File: config.mk
export PLATFORM = ihp-sg13g2
export DESIGN_NAME = seq_div
export DESIGN_NICKNAME = d
export VERILOG_FILES = /design/src/rtl/seq_div_pkg.sv /design/src/rtl/div_step.sv /design/src/rtl/seq_div.sv
export SDC_FILE = /design/constraint.sdc
export NUM_CORES = 1
export LEC_CHECK = 0
export BUFFER_PORTS_ARGS = -buffer_cell sg13g2_buf_2
export CAP_MARGIN = 40
export CORE_MARGIN = 20
export CORE_UTILIZATION = 53
export CTS_BUF_LIST = sg13g2_buf_16
export DETAILED_ROUTE_END_ITERATION = 10
export GPL_ROUTABILITY_DRIVEN = 0
export PLACE_DENSITY_LB_ADDON = 0.05
export RECOVER_POWER = 50
export SYNTH_ARGS = -nofsm -noshare
export SYNTH_HDL_FRONTEND = slang
export SYNTH_SLANG_ARGS = --single-unit
File: constraint.sdc
create_clock -name Clk -period 1.29 [get_ports Clk]
set_input_delay 0 -clock Clk [delete_from_list [all_inputs] [get_ports Clk]]
set_output_delay 0 -clock Clk [all_outputs]
set_load 0.02 [all_outputs]
File: src/rtl/seq_div_pkg.sv
// Shared types and helpers for the sequential restoring divider.
package seq_div_pkg;

   typedef enum logic [1:0] {
      IDLE = 2'd0,
      CALC = 2'd1,
      DONE = 2'd2
   } state_e;

   // Iteration counter width for a given operand width.
   function automatic int unsigned cnt_width(input int unsigned dw);
      return $clog2(dw);
   endfunction

endpackage : seq_div_pkg

File: src/rtl/div_step.sv
// One combinational restoring-division step: shift in a dividend bit, trial-subtract, restore on borrow.
module div_step #(
   parameter int unsigned DATAWIDTH = 8
) (
   input  logic [DATAWIDTH:0]   prem_i,
   input  logic                 bit_i,
   input  logic [DATAWIDTH-1:0] dvsr_i,
   output logic [DATAWIDTH:0]   prem_o,
   output logic                 qbit_o
);

   localparam int unsigned W = DATAWIDTH;

   logic [W+1:0] shifted;
   logic [W+1:0] diff;

   always_comb begin
      shifted = {prem_i, bit_i};
      diff    = shifted - {2'b00, dvsr_i};
      // No borrow out of the top bit means the divisor fit.
      qbit_o  = ~diff[W+1];
      prem_o  = qbit_o ? diff[W:0] : shifted[W:0];
   end

endmodule : div_step

File: src/rtl/seq_div.sv
// Multi-cycle restoring divider (quotient, remainder, divide-by-zero) with start/done handshake.
// Define SEQ_DIV_SIGNED_EN to add the sgn port and two's-complement operation.
module seq_div
   import seq_div_pkg::*;
#(
   parameter int unsigned DATAWIDTH = 8
) (
   input  logic                 Clk,
   input  logic                 Rst,
   input  logic                 start,
   input  logic [DATAWIDTH-1:0] a,
   input  logic [DATAWIDTH-1:0] b,
`ifdef SEQ_DIV_SIGNED_EN
   input  logic                 sgn,
`endif
   output logic                 busy,
   output logic                 done,
   output logic [DATAWIDTH-1:0] quot,
   output logic [DATAWIDTH-1:0] rem,
   output logic                 dbz
);

   localparam int unsigned W  = DATAWIDTH;
   localparam int unsigned CW = cnt_width(DATAWIDTH);

   state_e         state_q, state_d;
   logic [CW-1:0]  cnt_q, cnt_d;
   logic [W:0]     prem_q, prem_d;
   logic [W-1:0]   divd_q, divd_d;
   logic [W-1:0]   dvsr_q, dvsr_d;
   logic           busy_q, busy_d;
   logic           done_q, done_d;
   logic [W-1:0]   quot_q, quot_d;
   logic [W-1:0]   rem_q, rem_d;
   logic           dbz_q, dbz_d;

   logic [W:0]     step_prem;
   logic           step_qbit;
   logic [W-1:0]   mag_a, mag_b;
   logic [W-1:0]   q_fix, r_fix;

`ifdef SEQ_DIV_SIGNED_EN
   logic           negq_q, negq_d;
   logic           negr_q, negr_d;
   logic           a_neg, b_neg;

   // Magnitudes at accept; the core only ever sees unsigned operands.
   always_comb begin
      a_neg = sgn & a[W-1];
      b_neg = sgn & b[W-1];
      mag_a = a_neg ? W'(-a) : a;
      mag_b = b_neg ? W'(-b) : b;
      q_fix = negq_q ? W'(-divd_q) : divd_q;
      r_fix = negr_q ? W'(-prem_q[W-1:0]) : prem_q[W-1:0];
   end
`else
   always_comb begin
      mag_a = a;
      mag_b = b;
      q_fix = divd_q;
      r_fix = prem_q[W-1:0];
   end
`endif

   div_step #(.DATAWIDTH(W)) u_step (
      .prem_i (prem_q),
      .bit_i  (divd_q[W-1]),
      .dvsr_i (dvsr_q),
      .prem_o (step_prem),
      .qbit_o (step_qbit)
   );

   // Next-state and datapath update; divd_q shifts dividend bits out and quotient bits in.
   always_comb begin
      state_d = state_q;
      cnt_d   = cnt_q;
      prem_d  = prem_q;
      divd_d  = divd_q;
      dvsr_d  = dvsr_q;
      busy_d  = busy_q;
      done_d  = 1'b0;
      quot_d  = quot_q;
      rem_d   = rem_q;
      dbz_d   = dbz_q;
`ifdef SEQ_DIV_SIGNED_EN
      negq_d  = negq_q;
      negr_d  = negr_q;
`endif
      case (state_q)
         IDLE: begin
            if (start) begin
               dbz_d  = 1'b0;
               cnt_d  = '0;
               prem_d = '0;
               dvsr_d = mag_b;
`ifdef SEQ_DIV_SIGNED_EN
               negq_d = a_neg ^ b_neg;
               negr_d = a_neg;
`endif
               if (b == '0) begin
                  state_d = DONE;
                  divd_d  = a;
               end else begin
                  state_d = CALC;
                  busy_d  = 1'b1;
                  divd_d  = mag_a;
               end
            end
         end
         CALC: begin
            prem_d = step_prem;
            divd_d = {divd_q[W-2:0], step_qbit};
            cnt_d  = cnt_q + CW'(1);
            if (cnt_q == CW'(W - 1)) begin
               state_d = DONE;
            end
         end
         DONE: begin
            state_d = IDLE;
            busy_d  = 1'b0;
            done_d  = 1'b1;
            if (dvsr_q == '0) begin
               quot_d = '1;
               rem_d  = divd_q;
               dbz_d  = 1'b1;
            end else begin
               quot_d = q_fix;
               rem_d  = r_fix;
            end
         end
         default: begin
            state_d = IDLE;
         end
      endcase
   end

   always_ff @(posedge Clk) begin
      if (Rst) begin
         state_q <= IDLE;
         cnt_q   <= '0;
         prem_q  <= '0;
         divd_q  <= '0;
         dvsr_q  <= '0;
         busy_q  <= 1'b0;
         done_q  <= 1'b0;
         quot_q  <= '0;
         rem_q   <= '0;
         dbz_q   <= 1'b0;
`ifdef SEQ_DIV_SIGNED_EN
         negq_q  <= 1'b0;
         negr_q  <= 1'b0;
`endif
      end else begin
         state_q <= state_d;
         cnt_q   <= cnt_d;
         prem_q  <= prem_d;
         divd_q  <= divd_d;
         dvsr_q  <= dvsr_d;
         busy_q  <= busy_d;
         done_q  <= done_d;
         quot_q  <= quot_d;
         rem_q   <= rem_d;
         dbz_q   <= dbz_d;
`ifdef SEQ_DIV_SIGNED_EN
         negq_q  <= negq_d;
         negr_q  <= negr_d;
`endif
      end
   end

   assign busy = busy_q;
   assign done = done_q;
   assign quot = quot_q;
   assign rem  = rem_q;
   assign dbz  = dbz_q;

endmodule : seq_div

==> impl_metrics.py, run 1 <==
metrics = {
    "floorplanning": {
        "dieArea_sq_um": 19200,
        "tap_cells": 0,
        "core_sq_um": 9300,
        "ios": 38,
        "die_x_microns": 139,
        "start_util": 0.555,
        "die_h_microns": 139,
        "fp-row-count": 25,
    },
    "yosys": {
        "synth_warnings": 1,
        "synth_common_cells": "54 x nand2_1, 49 x dfrbpq_1, 47 x nor2_1",
        "syn_area_sq_um": 5160,
        "synth.distinct_cells": 29,
        "synth-seq-cells": 49,
        "synthTopCellsByArea": "dfrbpq_1 47%, nand2_1 7.6%, nor2_1 6.6%, nor3_1 6.0%, a21oi_1 4.9%",
        "syn-instance-count": 350,
        "yosysMostFrequentCell": "nand2_1",
        "synth_top_area_frac": 0.466,
        "synthFlopType": "dfrbpq_1",
        "syn-mean-instance-area_sq_um": 14.7,
        "synth_seq_area_share": 0.466,
        "synth.largest_area_cell": "dfrbpq_1",
    },
    "critical_path": {
        "worstSetupPathType": "reg -> reg",
        "reg2reg_from": "dvsr_q[1]",
        "crit_path_end_kind": "flip-flop",
        "arrival_ps": 1430,
        "startpoint_type": "flip-flop",
        "worstPathMaxFanout": 5,
        "worstSetupStartpoint": "dvsr_q[1]",
        "worstPathRequired_ps": 1320,
    },
    "routing": {
        "metal2_length_mm": 5.68,
        "drt_wl_total_mm": 10.4,
        "dr_wl_metal4_microns": 203,
        "drtAntennaViolNets": 0,
        "dr_wl_metal3_mm": 4.53,
        "viasPerCell": 5.54,
        "top_layer_used": "Metal4",
        "drtIter0Drc": 137,
        "drc": 0,
        "num_vias": 2748,
        "drtPass1Iterations": 4,
        "wl_per_cell_microns": 21.0,
    },
    "run": {
        "drv_cap": 0,
    },
    "cts": {
        "clk_pin_slew_worst_paths_ps": 20,
        "ctsHoldBuffers": 0,
        "cts_tree": "built",
        "clock-sinks": 49,
        "htreeDepth": 3,
        "clockBufferDepth": 2,
        "clock-root-buffer": "buf_16",
        "clock_latency_ps": 160,
        "cts_buffers": 9,
    },
    "finish": {
        "utilization": 0.715,
        "nets": 510,
        "drive_above_1_share": 0.101,
        "instances_no_fill": 496,
        "fin_area_sq_um": 6650,
        "diodes": 0,
        "area_growth_pct": 28.9,
    },
    "power": {
        "powerDensity_nw_per_um2": 632,
        "leakage_nw": 200,
        "peakVddDrop_v": 0.00790,
    },
    "timing": {
        "clock_skew_ps": 3.10,
        "setup_viol": 10,
        "grt_setup_unrepaired": "yes",
        "fmax_ghz": 0.711,
        "slew_headroom": 0.891,
        "period_share": 1.09,
        "drv_fanout": 0,
        "timing.hold.ws_ps": 18.6,
        "setup_slack_ps": -116,
        "worstMarginPinSlew_ps": 272,
        "hold_viol": 0,
        "period_needed_ps": 1410,
        "slew_viol_final": 0,
    },
    "global_routing": {
        "antenna_found_initial": 0,
        "grt_pass1_vias": 2812,
        "track_usage": 0.0748,
        "grt_pass1_wl_mm": 16.6,
        "grt_max_degree": 9,
        "grt_remaining_overflow": 0,
    },
    "status": {
        "outcome": "finished with violations",
        "violations": "negative setup slack",
    },
    "min_path": {
        "hold_path.class": "in -> reg",
        "min_from": "b[6]",
    },
    "placement": {
        "hpwl_mm": 8.24,
        "dpl_cell_area_sq_um": 6110,
        "dp_slack_ps": -117,
        "port_buffers": 37,
        "dp.cells": 476,
    },
}
-- state kept, by name, indices dropped and copies added (netlist names) --
signal   cells
prem_q       9
rem          8
cnt_q        3
done         1
dvsr_q       8
quot         8
busy         1
state_q      2
divd_q       8
dbz          1
-- layer usage --
layer   track usage  vias up
Metal5            0        -
Metal3        0.119       46
Metal2        0.189     1220
Metal4            0        0
Metal1            -     1482
-- area by class of cell --
type,count,area (sq um)
clock inverters,7,38.1
fillers,476,2650
flip-flops and latches,49,2410
inverters,9,49.0
clock buffers,9,408
tie cells,49,356
repair buffers,105,907
multi-input cells,268,2480
-- cells in the final DEF, fill, tap and decap left out, types with 2 or more instances in the layout --
| cell type | synthesis | final |
|---|---|---|
| nand4_1 | 8 | 8 |
| nor2_1 | 47 | 47 |
| nor3_1 | 34 | 33 |
| a22oi_1 | 8 | 8 |
| a21oi_2 | 2 | 2 |
| buf_2 | 0 | 22 |
| mux2_1 | 5 | 5 |
| xor2_1 | 2 | 2 |
| tiehi | 1 | 49 |
| o21ai_1 | 15 | 15 |
| buf_8 | 2 | 6 |
| nor4_1 | 5 | 4 |
| buf_1 | 19 | 76 |
| xnor2_1 | 4 | 4 |
| buf_16 | 1 | 9 |
| dfrbpq_1 | 49 | 45 |
| nand3b_1 | 3 | 3 |
| a21oi_1 | 28 | 28 |
| a21o_1 | 10 | 9 |
| nand2b_1 | 7 | 7 |
| dfrbpq_2 | 0 | 4 |
| nand3_1 | 15 | 15 |
| nand2_1 | 54 | 54 |
| and2_1 | 4 | 3 |
| a221oi_1 | 4 | 4 |
| nor2b_2 | 1 | 2 |
| nor2b_1 | 10 | 9 |
| inv_1 | 9 | 16 |
-- final timing paths --
path	end	slack (ps)	cells past startpoint
hold / removal	dvsr_q[6]	20	3
setup reg to reg	prem_q[0]	-120	11
hold reg to reg	busy	290	2
setup / recovery	prem_q[0]	-120	11
-- cells by family (layout without fill, tap and decap cells) --
kind of cell	Yosys count	in the layout	synth area share
flops	49	49	0.466
simple gates	190	190	0.308
other cells	1	49	0.00141
xor+xnor	6	6	0.0169
compound gates	67	67	0.134
mux	5	5	0.0176
buf+inv	32	130	0.0570
-- worst max-delay path, stage by stage (launching register included) --
cell      delay (ps)
dfrbpq_2         180
nand2b_1          80
buf_1             80
a21oi_2           50
a221oi_1         180
o21ai_1          130
a21o_1           140
nand3_1           50
buf_4            120
buf_8             80
a21o_1           100
nand3_1           90
-- what timing repair did --
item | in CTS | in global routing
endpoints found under the setup margin | 10 | 11
gates resized for setup | 3 | 10
setup buffers | 4 | 2
pin swaps | 7 | 10
-- stage by stage --
step / setup TNS [ps] / power [W]
after detailed placement: -910 / 0.00267
after global placement: -430 / 0.00266
after floorplan: -351 / 0.00254
final: -936 / 0.00420
after global routing: -2030 / 0.00433
after CTS: -743 / 0.00418
-- report_power, final --
group	switching, W	internal, W
combinational	0.000285	0.000234
sequential	0.0000411	0.00214
clock	0.000470	0.00103
(Power assumes the default switching activity.)
==> run 2: changes to the inputs <==
CORE_UTILIZATION = 54   (was 53)
CTS_BUF_LIST = sg13g2_buf_4   (was sg13g2_buf_16)
==> run 2 against run 1 <==
The run still ends with negative setup slack unresolved. Non-clock buffer count rose by 16. Register-to-register slack got worse by 50 ps. Clock power fell by 59%. Highest routed layer unchanged.
==> impl_metrics.py, run 2 (synthesis results as in run 1) <==
metrics = {
    "status": {
        "outcome": "finished with violations",
        "violations": "negative setup slack",
    },
    "timing": {
        "slew_headroom": 0.823,
        "setup_slack_ps": -165,
        "hold_viol": 0,
        "worstMarginPinSlew_ps": 445,
        "drv_fanout": 0,
        "grt_setup_unrepaired": "yes",
        "clock_skew_ps": 7.87,
        "setup_viol": 10,
        "fmax_ghz": 0.687,
        "slew_viol_final": 0,
        "period_needed_ps": 1460,
        "period_share": 1.13,
    },
    "critical_path": {
        "arrival_ps": 1560,
        "worstPathRequired_ps": 1400,
        "worstSetupPathType": "reg -> reg",
        "timing.rr.end": "prem_q[7]",
        "startpoint_type": "flip-flop",
        "reg2reg_from": "dvsr_q[1]",
        "crit_path_end_kind": "flip-flop",
        "r2r_cells": 9,
        "worstPathMaxFanout": 5,
        "rrSetupSlack_ps": -170,
    },
    "placement": {
        "dp_slack_ps": -140,
        "dp.cells": 478,
        "hpwl_mm": 7.97,
        "port_buffers": 37,
    },
    "floorplanning": {
        "dieArea_sq_um": 19000,
        "die_h_microns": 138,
        "start_util": 0.560,
        "fp-row-count": 25,
        "ios": 38,
        "core_sq_um": 9210,
        "die_x_microns": 138,
        "tap_cells": 0,
    },
    "global_routing": {
        "grt_max_degree": 9,
        "grt_util_metal4": 0,
        "antenna_found_initial": 0,
        "grt_remaining_overflow": 0,
        "grt_pass1_wl_mm": 16.5,
        "grtUsagemetal2": 0.191,
        "grt_pass1_vias": 2852,
        "grt_use_metal3": 0.116,
        "busiest_layer": "Metal2",
        "track_usage": 0.0744,
    },
    "routing": {
        "drtIter0Drc": 156,
        "viasPerCell": 5.55,
        "drc": 0,
        "drtPass1Iterations": 4,
        "num_vias": 2841,
        "drt_wl_total_mm": 10.2,
        "wl_per_cell_microns": 20.0,
        "drtAntennaViolNets": 0,
    },
    "power": {
        "p_seq_frac": 0.654,
        "powerDensity_nw_per_um2": 507,
        "leakage_nw": 190,
        "power_frac_clock": 0.186,
        "peakVddDrop_v": 0.00835,
        "power_switching_w": 0.000673,
        "combPwrFrac": 0.160,
        "internal_power_w": 0.00264,
        "p_sw_frac": 0.203,
    },
    "cts": {
        "htreeDepth": 3,
        "clock-sinks": 49,
        "clock-root-buffer": "buf_4",
        "clock_latency_ps": 230,
        "clockBufferDepth": 2,
        "cts_buffers": 9,
        "cts_tree": "built",
        "clk_pin_slew_worst_paths_ps": 50,
    },
    "min_path": {
        "min_from": "a[4]",
        "min_to": "divd_q[4]",
        "hold_path.class": "in -> reg",
        "holdPathStages": 5,
    },
    "finish": {
        "utilization": 0.709,
        "final_common_cell": "buf_1",
        "fillCellCount": 492,
        "seq_area_sq_um": 2410,
        "area_growth_pct": 26.6,
        "drive_above_1_share": 0.0938,
        "final_cell_mix": "85 x buf_1, 54 x nand2_1, 49 x tiehi, 47 x nor2_1, 44 x dfrbpq_1",
        "regMostFlops": "prem_q",
        "largest_reg_flops": 9,
        "multi_input_area_sq_um": 2480,
        "nets": 526,
        "diodes": 0,
        "instances_no_fill": 512,
    },
    "run": {
        "drv_cap": 0,
    },
}
## run 2: worst max-delay path by stage
| stage | from | endpoint |
|---|---|---|
| floorplan | dvsr_q[0] | prem_q[7] |
| global placement | dvsr_q[1] | prem_q[3] |
| detailed placement | dvsr_q[1] | prem_q[3] |
| CTS | dvsr_q[0] | prem_q[3] |
| global route | dvsr_q[2] | prem_q[3] |
| finish | dvsr_q[1] | prem_q[7] |
## run 2: worst max-delay path, cell delays in order, from the launching register on
cell      delay, ps
dfrbpq_2        190
nand2b_1        110
a221oi_1        150
o21ai_1          80
o21ai_1         170
a21o_1          130
a21o_1          170
buf_2           130
a21o_1          110
nand4_1         100
## run 2: cell type report
| type | count | share of cell area |
|---|---|---|
| multi-input combinational | 268 | 0.380 |
| timing repair buffer | 121 | 0.163 |
| inverter | 9 | 0.00750 |
| sequential | 49 | 0.369 |
| tie | 49 | 0.0545 |
| clock buffer | 9 | 0.0200 |
| clock inverter | 7 | 0.00584 |
## run 2: repair_timing
item                                    4_1_cts  5_1_grt
endpoints found under the hold margin         9        0
pin swaps                                    10       12
cloned                                        0        0
gates resized for setup                       2        6
setup buffers                                 6        3
endpoints found under the setup margin       10       11
hold buffers                                  9        0
## run 2: metal layers
metal	vias up	wire, microns
Metal1	1517	-
Metal2	1250	5090
Metal3	74	4570
Metal4	0	572
Metal5	-	0
## run 2: power by group through the flow
stage	clock, W	combinational, W	sequential (W)
floorplan	0	0.000358	0.00218
global placement	0	0.000453	0.00219
detailed placement	0	0.000463	0.00219
CTS	0.000645	0.000494	0.00216
global route	0.000695	0.000578	0.00217
finish	0.000616	0.000530	0.00216
## run 2: per-stage QoR
stage               power, W  hold WS, ps  TNS [ps]  area (sq um)
finish               0.00331         18.9     -1480          6530
global route         0.00344         13.7     -2530          6530
CTS                  0.00330         5.19      -836          6510
detailed placement   0.00265          163     -1060          6130
global placement     0.00264          161      -704          6130
floorplan            0.00254          106      -351          5510
